## src/rtl/frost32_mem_bridge_pkg.sv

```systemverilog
// Shared types for the Frost32 memory bridge.
//   diat_t          CPU access type (read / write)
//   dias_t          CPU access size (32 / 16 / 8 bit, or the invalid encoding)
//   bridge_state_t  bridge FSM states
//   mem_bus_req_t   fields presented on the valid/ready memory bus
//   cpu_req_t       unpacked view of the 68-bit CPU request port
//                   {data[31:0], addr[31:0], access_type, access_size[1:0], req_mem_access}
package frost32_mem_bridge_pkg;

    typedef enum logic {
        DiatRead  = 1'b0,
        DiatWrite = 1'b1
    } diat_t;

    typedef enum logic [1:0] {
        Dias32  = 2'd0,
        Dias16  = 2'd1,
        Dias8   = 2'd2,
        DiasBad = 2'd3
    } dias_t;

    localparam int MSB_POS__FROST32_BRIDGE_STATE = 1;

    typedef enum logic [MSB_POS__FROST32_BRIDGE_STATE:0] {
        StBrIdle     = 2'd0,
        StBrIssue    = 2'd1,
        StBrWaitResp = 2'd2,
        StBrAck      = 2'd3
    } bridge_state_t;

    typedef struct packed {
        logic [31:0] addr;
        logic        we;
        logic [31:0] wdata;
        logic [3:0]  byte_en;
    } mem_bus_req_t;

    // First member lands in the MSBs of the 68-bit port.
    typedef struct packed {
        logic [31:0] data;
        logic [31:0] addr;
        diat_t       access_type;
        dias_t       access_size;
        logic        req_mem_access;
    } cpu_req_t;

endpackage

```

## src/rtl/frost32_lane_steer.sv

```systemverilog
// Combinational byte-lane steering for the Frost32 memory bridge.
//   size_i        access size
//   addr_lo_i     byte offset within the word (addr[1:0])
//   wdata_i       CPU write data, right-aligned
//   rdata_i       bus read word
//   byte_en_o     active lanes, lane 0 = bits 7:0
//   wdata_o       write data replicated across all lanes of its size
//   rdata_o       selected byte/halfword shifted to bit 0, zero-extended
//   misalign_o    access is illegal (misaligned or invalid size)
module frost32_lane_steer
    import frost32_mem_bridge_pkg::*;
(
    input  dias_t       size_i,
    input  logic [1:0]  addr_lo_i,
    input  logic [31:0] wdata_i,
    input  logic [31:0] rdata_i,
    output logic [3:0]  byte_en_o,
    output logic [31:0] wdata_o,
    output logic [31:0] rdata_o,
    output logic        misalign_o
);

    logic [31:0] rdata_shifted;

    assign rdata_shifted = rdata_i >> {addr_lo_i, 3'b000};

    always_comb begin
        byte_en_o  = 4'b0000;
        wdata_o    = wdata_i;
        rdata_o    = rdata_i;
        misalign_o = 1'b0;
        case (size_i)
            Dias32: begin
                byte_en_o  = 4'b1111;
                misalign_o = (addr_lo_i != 2'b00);
            end
            Dias16: begin
                byte_en_o  = addr_lo_i[1] ? 4'b1100 : 4'b0011;
                wdata_o    = {2{wdata_i[15:0]}};
                rdata_o    = {16'h0000, rdata_shifted[15:0]};
                misalign_o = addr_lo_i[0];
            end
            Dias8: begin
                byte_en_o  = 4'b0001 << addr_lo_i;
                wdata_o    = {4{wdata_i[7:0]}};
                rdata_o    = {24'h000000, rdata_shifted[7:0]};
            end
            DiasBad: begin
                misalign_o = 1'b1;
            end
            default: begin
                misalign_o = 1'b1;
            end
        endcase
    end

endmodule

```

## src/rtl/frost32_mem_bridge.sv

```systemverilog
// Bridge from the Frost32 CPU memory-request port to a valid/ready word bus.
//   clk, rst_n          clock, asynchronous active-low reset
//   in_cpu              68-bit CPU request {data, addr, type, size, req_mem_access}
//   out_cpu             last successful read data, right-aligned, zero-extended
//   out_cpu_ack         one-cycle completion pulse
//   out_cpu_err         qualifies out_cpu_ack: misaligned, invalid size or timeout
//   out_bus_*           word-aligned bus request (valid, addr, we, wdata, byte_en)
//   in_bus_req_ready    bus accepts the request when high with valid
//   in_bus_resp_valid   single-cycle read response strobe with in_bus_rdata
//
// state        | meaning
// StBrIdle     | sampling req_mem_access, capturing the request
// StBrIssue    | bus request valid, waiting for ready
// StBrWaitResp | read accepted, waiting for the response
// StBrAck      | one-cycle ack (and err) back to the CPU
module frost32_mem_bridge
    import frost32_mem_bridge_pkg::*;
#(
    parameter int TIMEOUT_CYCLES = 255,
    parameter int CNT_WIDTH      = 8
) (
    input  logic        clk,
    input  logic        rst_n,
    input  logic [67:0] in_cpu,
    output logic [31:0] out_cpu,
    output logic        out_cpu_ack,
    output logic        out_cpu_err,
    output logic        out_bus_req_valid,
    input  logic        in_bus_req_ready,
    output logic [31:0] out_bus_addr,
    output logic        out_bus_we,
    output logic [31:0] out_bus_wdata,
    output logic [3:0]  out_bus_byte_en,
    input  logic        in_bus_resp_valid,
    input  logic [31:0] in_bus_rdata
);

    cpu_req_t       cpu_req;
    bridge_state_t  state_q;
    logic [CNT_WIDTH-1:0] cnt_q;
    mem_bus_req_t   bus_q;
    logic           valid_q;
    logic           ack_q;
    logic           err_q;
    logic [31:0]    rdata_q;
    dias_t          cap_size_q;
    logic [1:0]     cap_addr_lo_q;

    dias_t          steer_size;
    logic [1:0]     steer_addr_lo;
    logic [3:0]     steer_byte_en;
    logic [31:0]    steer_wdata;
    logic [31:0]    steer_rdata;
    logic           steer_misalign;
    logic           timeout;

    assign cpu_req = cpu_req_t'(in_cpu);

    // One steering instance serves both directions: in Idle it looks at the
    // incoming request (lanes, wdata, legality); afterwards it looks at the
    // captured request so the read response can be extracted.
    assign steer_size    = (state_q == StBrIdle) ? cpu_req.access_size : cap_size_q;
    assign steer_addr_lo = (state_q == StBrIdle) ? cpu_req.addr[1:0] : cap_addr_lo_q;

    frost32_lane_steer u_lane_steer (
        .size_i     (steer_size),
        .addr_lo_i  (steer_addr_lo),
        .wdata_i    (cpu_req.data),
        .rdata_i    (in_bus_rdata),
        .byte_en_o  (steer_byte_en),
        .wdata_o    (steer_wdata),
        .rdata_o    (steer_rdata),
        .misalign_o (steer_misalign)
    );

    assign timeout = (cnt_q == CNT_WIDTH'(TIMEOUT_CYCLES - 1));

    always_ff @(posedge clk or negedge rst_n) begin
        if (!rst_n) begin
            state_q       <= StBrIdle;
            cnt_q         <= '0;
            bus_q         <= '0;
            valid_q       <= 1'b0;
            ack_q         <= 1'b0;
            err_q         <= 1'b0;
            rdata_q       <= '0;
            cap_size_q    <= Dias32;
            cap_addr_lo_q <= 2'b00;
        end else begin
            ack_q <= 1'b0;
            err_q <= 1'b0;
            case (state_q)
                StBrIdle: begin
                    if (cpu_req.req_mem_access) begin
                        cap_size_q    <= cpu_req.access_size;
                        cap_addr_lo_q <= cpu_req.addr[1:0];
                        if (steer_misalign) begin
                            state_q <= StBrAck;
                            ack_q   <= 1'b1;
                            err_q   <= 1'b1;
                        end else begin
                            bus_q.addr    <= {cpu_req.addr[31:2], 2'b00};
                            bus_q.we      <= (cpu_req.access_type == DiatWrite);
                            bus_q.wdata   <= steer_wdata;
                            bus_q.byte_en <= steer_byte_en;
                            valid_q       <= 1'b1;
                            cnt_q         <= '0;
                            state_q       <= StBrIssue;
                        end
                    end
                end
                StBrIssue: begin
                    cnt_q <= cnt_q + CNT_WIDTH'(1);
                    // Handshake takes priority over a coincident timeout.
                    if (in_bus_req_ready) begin
                        valid_q <= 1'b0;
                        if (bus_q.we) begin
                            state_q <= StBrAck;
                            ack_q   <= 1'b1;
                        end else begin
                            state_q <= StBrWaitResp;
                        end
                    end else if (timeout) begin
                        valid_q <= 1'b0;
                        state_q <= StBrAck;
                        ack_q   <= 1'b1;
                        err_q   <= 1'b1;
                    end
                end
                StBrWaitResp: begin
                    cnt_q <= cnt_q + CNT_WIDTH'(1);
                    if (in_bus_resp_valid) begin
                        rdata_q <= steer_rdata;
                        state_q <= StBrAck;
                        ack_q   <= 1'b1;
                    end else if (timeout) begin
                        state_q <= StBrAck;
                        ack_q   <= 1'b1;
                        err_q   <= 1'b1;
                    end
                end
                StBrAck: begin
                    state_q <= StBrIdle;
                end
                default: begin
                    state_q <= StBrIdle;
                end
            endcase
        end
    end

    assign out_cpu           = rdata_q;
    assign out_cpu_ack       = ack_q;
    assign out_cpu_err       = err_q;
    assign out_bus_req_valid = valid_q;
    assign out_bus_addr      = bus_q.addr;
    assign out_bus_we        = bus_q.we;
    assign out_bus_wdata     = bus_q.wdata;
    assign out_bus_byte_en   = bus_q.byte_en;

endmodule

```

## config.mk

```make
export PLATFORM = asap7
export DESIGN_NAME = frost32_mem_bridge
export DESIGN_NICKNAME = d
export VERILOG_FILES = /design/src/rtl/frost32_mem_bridge_pkg.sv /design/src/rtl/frost32_lane_steer.sv /design/src/rtl/frost32_mem_bridge.sv
export SDC_FILE = /design/constraint.sdc
export NUM_CORES = 1
export LEC_CHECK = 0
export CAP_MARGIN = 20
export CORE_UTILIZATION = 60
export CORNER = WC
export CTS_BUF_LIST = BUFx2_ASAP7_75t_R
export CTS_CLUSTER_DIAMETER = 25
export DETAILED_ROUTE_END_ITERATION = 16
export DONT_BUFFER_PORTS = 1
export MAX_ROUTING_LAYER = M5
export PLACE_DENSITY = 0.82
export SYNTH_ARGS = -nofsm -noshare
export SYNTH_HDL_FRONTEND = slang
export SYNTH_HIERARCHICAL = 1
export SYNTH_MINIMUM_KEEP_SIZE = 0
export SYNTH_SLANG_ARGS = --single-unit
```

## constraint.sdc

```tcl
# times in ps, capacitances in fF
create_clock -name clk -period 2000 [get_ports clk]
set_input_delay 300 -clock clk [delete_from_list [all_inputs] [get_ports clk]]
set_output_delay 300 -clock clk [all_outputs]
set_load 0.5 [all_outputs]
```

Yosys cells after proc, flatten, opt, wreduce, memory -nomap -nowiden
Cells that the tools add are included.
Widths: inputs -> output; s select.
Word-level totals
  word-level logic and storage cells: 69
  register bits: 116
Operators by class
  equal/unequal tests: 10
  shift-type cells: 2
  muxes and demuxes: 32
  reduce and logical (&&, ||, !) cells: 11
  add/subtract/negate cells: 1
  bitwise logic cells: 1
Operator list (count)
  $pmux 32 s2: 2
  $shr 32x5->16: 1
  $mux 8: 2
  $pmux 8 s2: 1
  $mux 2: 7
  $mux 1: 13
  $pmux 4 s3: 1
  $pmux 1 s3: 3
  $add 8x1->8 const B: 1
  $eq 2x2->1 const B: 4
  $eq 8x8->1 const B: 1
  $pmux 2 s4: 1
  $reduce_and 3->1: 2
  $reduce_bool 2->1: 3
  $eq 2x1->1 const B: 2
  $logic_not 2->1: 2
  $mux 4: 1
  $ne 2x2->1 const B: 2
  $reduce_and 2->1: 2
  $reduce_and 4->1: 1
  $shl 1x2->4 const A: 1
  $ne 3x3->1 const B: 1
  $pmux 1 s2: 1
  $reduce_or 2->1: 1
  $not 1->1: 1

Logic depth before layout (Yosys ltp)
  word-level depth: 7
  gate-level depth with buffers: 16
  mapped depth without buffers: 10

Modules after synthesis
The synthesis kept the hierarchy.
Modules (own cells, without submodules)
  frost32_mem_bridge: instances 1, cells an instance 522, area an instance 75.758 sq um
  frost32_lane_steer: instances 1, cells an instance 226, area an instance 20.412 sq um

Worst setup path after synthesis
OpenSTA, ideal clock, no wires.
  path type: in2reg
  start point: in in_cpu[1]
  end point: reg cnt_q[5]
  path buffers: 4
  slack: 1215.6 ps
  setup time: 32.4 ps
  arrival time: 751.9 ps
  required time: 1967.6 ps
  stages on the path: 12
  cells stage by stage: AO21x1 -> BUFx6f -> INVx1 -> NAND2x1 -> BUFx2 -> OA21x2 -> OA21x2 -> OR4x1 -> BUFx6f -> OAI21x1 -> OA211x2 -> BUFx6f
Between the ends
  word-level cells in the longest chain between the ends: 5
RTL lines
  from (decl): RTL line frost32_mem_bridge.sv:24  | input logic [67:0] in_cpu,
  $mux 2 *: RTL line frost32_mem_bridge.sv:62  | assign steer_size = (state_q == StBrIdle) ? cpu_req.access_size : cap_size_q;
  $eq 2x2->1, or another cell as far along: RTL line frost32_lane_steer.sv:32  | case (size_i)
  $pmux 1 s3 *: RTL line frost32_lane_steer.sv:32
  named net steer_misalign: RTL line frost32_mem_bridge.sv:54  | logic steer_misalign;
  $ne 2x2->1 (no source line) *
  $reduce_and 3->1 (no source line) *
  to (signal assigned): RTL line frost32_mem_bridge.sv:113  | cnt_q <= cnt_q + CNT_WIDTH'(1);
  to (signal assigned): RTL line frost32_mem_bridge.sv:131  | cnt_q <= cnt_q + CNT_WIDTH'(1);
  to (decl): RTL line frost32_mem_bridge.sv:40  | logic [CNT_WIDTH-1:0] cnt_q;
Mark *: on every way through the listed nets, which the timed path passes. The rest lies on a longest branch.
A chain may end at the register's enable or synchronous reset.

Worst setup path in the final report
  start point: reg state_q[1]
  end point: reg bus_q (netlist bit out_bus_wdata[31])
Between the ends
  word-level cells in the longest chain between the ends: 6
RTL lines
  from (decl): RTL line frost32_mem_bridge.sv:39  | bridge_state_t state_q;
  from (signal assigned): RTL line frost32_mem_bridge.sv:80  | state_q <= StBrIdle;
  from (signal assigned): RTL line frost32_mem_bridge.sv:98  | state_q <= StBrAck;
  from (signal assigned): RTL line frost32_mem_bridge.sv:108  | state_q <= StBrIssue;
  $logic_not 2->1 *: RTL line frost32_mem_bridge.sv:62
  $mux 2 *: RTL line frost32_mem_bridge.sv:62
  named net steer_size[0]: RTL line frost32_mem_bridge.sv:49  | dias_t steer_size;
  $eq 2x2->1, or another cell as far along: RTL line frost32_lane_steer.sv:32
  $pmux 1 s3 *: RTL line frost32_lane_steer.sv:32
  named net steer_misalign: RTL line frost32_mem_bridge.sv:54
  $not 1->1 (no source line) *
  $reduce_and 3->1 (no source line) *
  to (decl): RTL line frost32_mem_bridge.sv:41  | mem_bus_req_t bus_q;
Marked as above.

==> impl_metrics.ini <==
[global_route]
grt_max_degree = 117
grt_use_total_pct = 15.1
overflow = 0
grt_pass1_vias = 6046
grt_pass1_wl_mm = 3.11

[final_layout]
nets = 933
final_cells = 934
final_layout_size_suffix_gt1_share_pct = 24.5
antenna_cells = 0
areaGrowthSynthToFinish_pct = 5.76
post-route-util_pct = 65.1

[clock_tree]
cts-hold-fix-buffers = 0
clk_latency_ps = 121
cts_buffers = 17
clk_pin_slew_worst_paths_ps = 47
cts_sinks = 116
cts-htree-levels = 4
cts_buffer_depth = 2
ctsResizeCount = 0
cts_setup_buffers = 0
tritoncts = done
clockRootBuffer = BUFx2

[floorplanning]
core_um2 = 156
die_width_um = 14.7
io_pins = 208
die-area_um2 = 215
die_h_um = 14.7
rows = 46
start_util_pct = 61.5

[min_path]
hold_path.class = reg -> reg
holdPathStages = 2

[timing]
finalSetupViolCount = 0
tightest_slew_ps = 266
layout_min_cycle_time_ps = 966
worst_slack_ps = 1034
hold_viol_final = 0
finalCritPeriodShare_pct = 48.3
slew_headroom_pct = 16.9
hold_ws_ps = 102
finalSetupTns_ps = 0
finalMaxSlewViolations = 0
fin_skew_ps = 10.6
grt_setup_unrepaired = no
timing.fmax_ghz = 1.04

[synth]
ys_seq_elements = 116
synth_area_leader_cell = DFFASRHQNx1
synth_area_um2 = 96.2
syn_area_per_cell_um2 = 0.129
synth_top_area_share_pct = 45.7
ys_top_cells_by_area = DFFASRHQNx1 (46%), AO21x1 (13%), AND2x2 (9.3%)
yosysSeqAreaShare_pct = 45.7
syn_inst = 748
synth_warnings = 33
ys_types = 30

[power_and_ir_drop]
power.leakage_nw = 923
switchingPower_mw = 0.118
switching_share_pct = 39.6
combPwrFrac_pct = 58.3
seqPwrFrac_pct = 32.0
peakVddDrop_uv = 909
p_per_area_nw_per_um2 = 2940
clkPwrFrac_pct = 9.8
intPower_mw = 0.179

[placed_design]
numPlacedInstances = 902
gp_congestion = 0.639
dp_hpwl_mm = 1.54
portBuffers = 0
place_ws_ps = 986

[detailed_routing]
antenna_left = 0
wl_per_cell_um = 2.19
wl_m4_um = 299
routed_wl_mm = 2.05
drt_pass1_iterations = 4
via_count = 6604
dr_wl_m3_um = 867
via_per_inst = 7.07
remaining_drc_errors = 0
drt_iter0_drc = 249
drt-m2-wl_um = 678

[setup_path]
cp_cell_sequence = AND2x4, NOR2x1, AO21x2, INVx1, NAND2x1, OA21x2, INVx1, AND3x1, BUFx2, AND2x2, AO21x1
crit_top_cell = INVx1
path_class = reg -> reg
max_stage_delay_ps = 154
required_ps = 2091
crit_slowest_cell = BUFx2
end_kind = flip-flop
arrival_ps = 1057
start_kind = flip-flop
reg2reg_depth = 11
critPathMaxFanout = 49

[job]
cap_viol_max_count = 0

[run_status]
status = complete, no violations
[critical path: cells and delay by family (launching register included)]
family                 cells  cell delay (ps)
buffers and inverters      3              252
and+or+nand+nor            5              378
DFF                        1              142
AOI/OAI and AO/OA          3              140
[state kept, by name, indices dropped and copies added (netlist names)]
register / flops
state_q: 2
out_cpu_err: 1
out_bus_req_valid: 1
out_bus_byte_en: 4
out_cpu: 32
out_bus_wdata: 32
out_bus_we: 1
cap_size_q: 2
cap_addr_lo_q: 2
out_cpu_ack: 1
out_bus_addr: 30
cnt_q: 8
[cell usage after synthesis]
| library cell | n |
|---|---|
| OA21x2 | 28 |
| XNOR2x2 | 2 |
| OAI21x1 | 6 |
| NAND2x1 | 18 |
| NAND2x2 | 1 |
| TIEHIx1 | 1 |
| AND3x1 | 20 |
| AO32x1 | 3 |
| OA211x2 | 18 |
| INVx1 | 123 |
| OR4x1 | 2 |
| AO221x1 | 8 |
| AND2x4 | 1 |
| OR3x1 | 15 |
| XOR2x2 | 3 |
| TIELOx1 | 1 |
| OR2x2 | 11 |
| BUFx4f | 1 |
| BUFx2 | 39 |
| NOR3x1 | 1 |
| AOI21x1 | 9 |
| AO33x2 | 1 |
| BUFx3 | 14 |
| AND3x2 | 1 |
| NOR2x1 | 49 |
| AO22x1 | 1 |
| DFFASRHQNx1 | 116 |
| BUFx6f | 5 |
| AND2x2 | 102 |
| AO21x1 | 148 |
[routing by layer]
| metal | global-route usage, % | part of all wire (%) | vias to the layer above |
|---|---|---|---|
| M1 | - | - | 2422 |
| M4 | 5.40 | 15 | 158 |
| M7 | - | 0 | - |
| M6 | - | 0 | 0 |
| M5 | 6.73 | 9.8 | 0 |
| M2 | 25.5 | 33 | 3471 |
| M3 | 20.3 | 42 | 553 |
[cells in the final DEF (no fill, tap or decap), types with 2 or more instances in the layout]
cell / synthesis / final
OR3x1: 15 / 15
AND3x1: 20 / 20
NAND2x1: 18 / 18
AO21x1: 148 / 147
XOR2x2: 3 / 3
TIELOx1: 1 / 2
XNOR2x2: 2 / 2
AO32x1: 3 / 3
AOI21x1: 9 / 9
AND2x2: 102 / 102
OAI21x1: 6 / 6
INVx3: 0 / 3
INVx2: 0 / 7
OR2x2: 11 / 11
OR4x1: 2 / 2
INVx1: 123 / 123
OA21x2: 28 / 28
DFFASRHQNx1: 116 / 116
TIEHIx1: 1 / 116
BUFx2: 39 / 24
OA211x2: 18 / 18
NOR2x1: 49 / 49
AO221x1: 8 / 8
[final timing paths]
check / startpoint / endpoint / slack, ps
setup / recovery: state_q[1]$_DFFE_PN0P_ / out_bus_wdata[31]$_DFFE_PN0P_ / 1034
hold / removal: out_bus_we$_DFFE_PN0P_ / state_q[0]$_DFFE_PN0P_ / 102
setup reg to reg: state_q[1]$_DFFE_PN0P_ / out_bus_wdata[31]$_DFFE_PN0P_ / 1034
hold reg to reg: out_bus_we$_DFFE_PN0P_ / state_q[0]$_DFFE_PN0P_ / 102
max in group asynchronous: rst_n / out_bus_addr[27]$_DFFE_PN0P_ / 1784
min in group asynchronous: rst_n / out_cpu[29]$_DFFE_PN0P_ / 137
[cell type report]
type	count	area, µm²
Clock buffer	20	1.46
Clock inverter	12	0.816
Fill cell	836	54.6
Inverter	123	5.38
Multi-Input combinational cell	448	41.8
Sequential cell	116	44.0
Tap cell	92	2.68
Tie cell	118	5.16
Timing Repair Buffer	5	0.408
[cells by family after synthesis]
family | Yosys count | synth area share (%)
AOI/OAI and AO/OA | 222 | 22.3
xor gates and xnor gates | 5 | 0.834
buffers and inverters | 182 | 10.7
DFF | 116 | 45.7
other | 2 | 0.0910
and+or+nand+nor | 221 | 20.3
[power by group through the flow]
stage	clock network, mW	registers [mW]	logic [mW]
6_report	0.0292	0.0955	0.174
3_5_place_dp	0	0.0970	0.173
5_1_grt	0.0313	0.0968	0.183
2_1_floorplan	0	0.0950	0.165
3_3_place_gp	0	0.0966	0.170
4_1_cts	0.0296	0.0955	0.173
[metrics by stage]
step | power (mW) | instance area [µm²]
after floorplan | 0.260 | 101
after global placement | 0.266 | 99.4
after detailed placement | 0.270 | 99.4
after CTS | 0.299 | 102
after global routing | 0.311 | 102
final | 0.299 | 102
No activity file was read; power rests on OpenSTA's default activity.
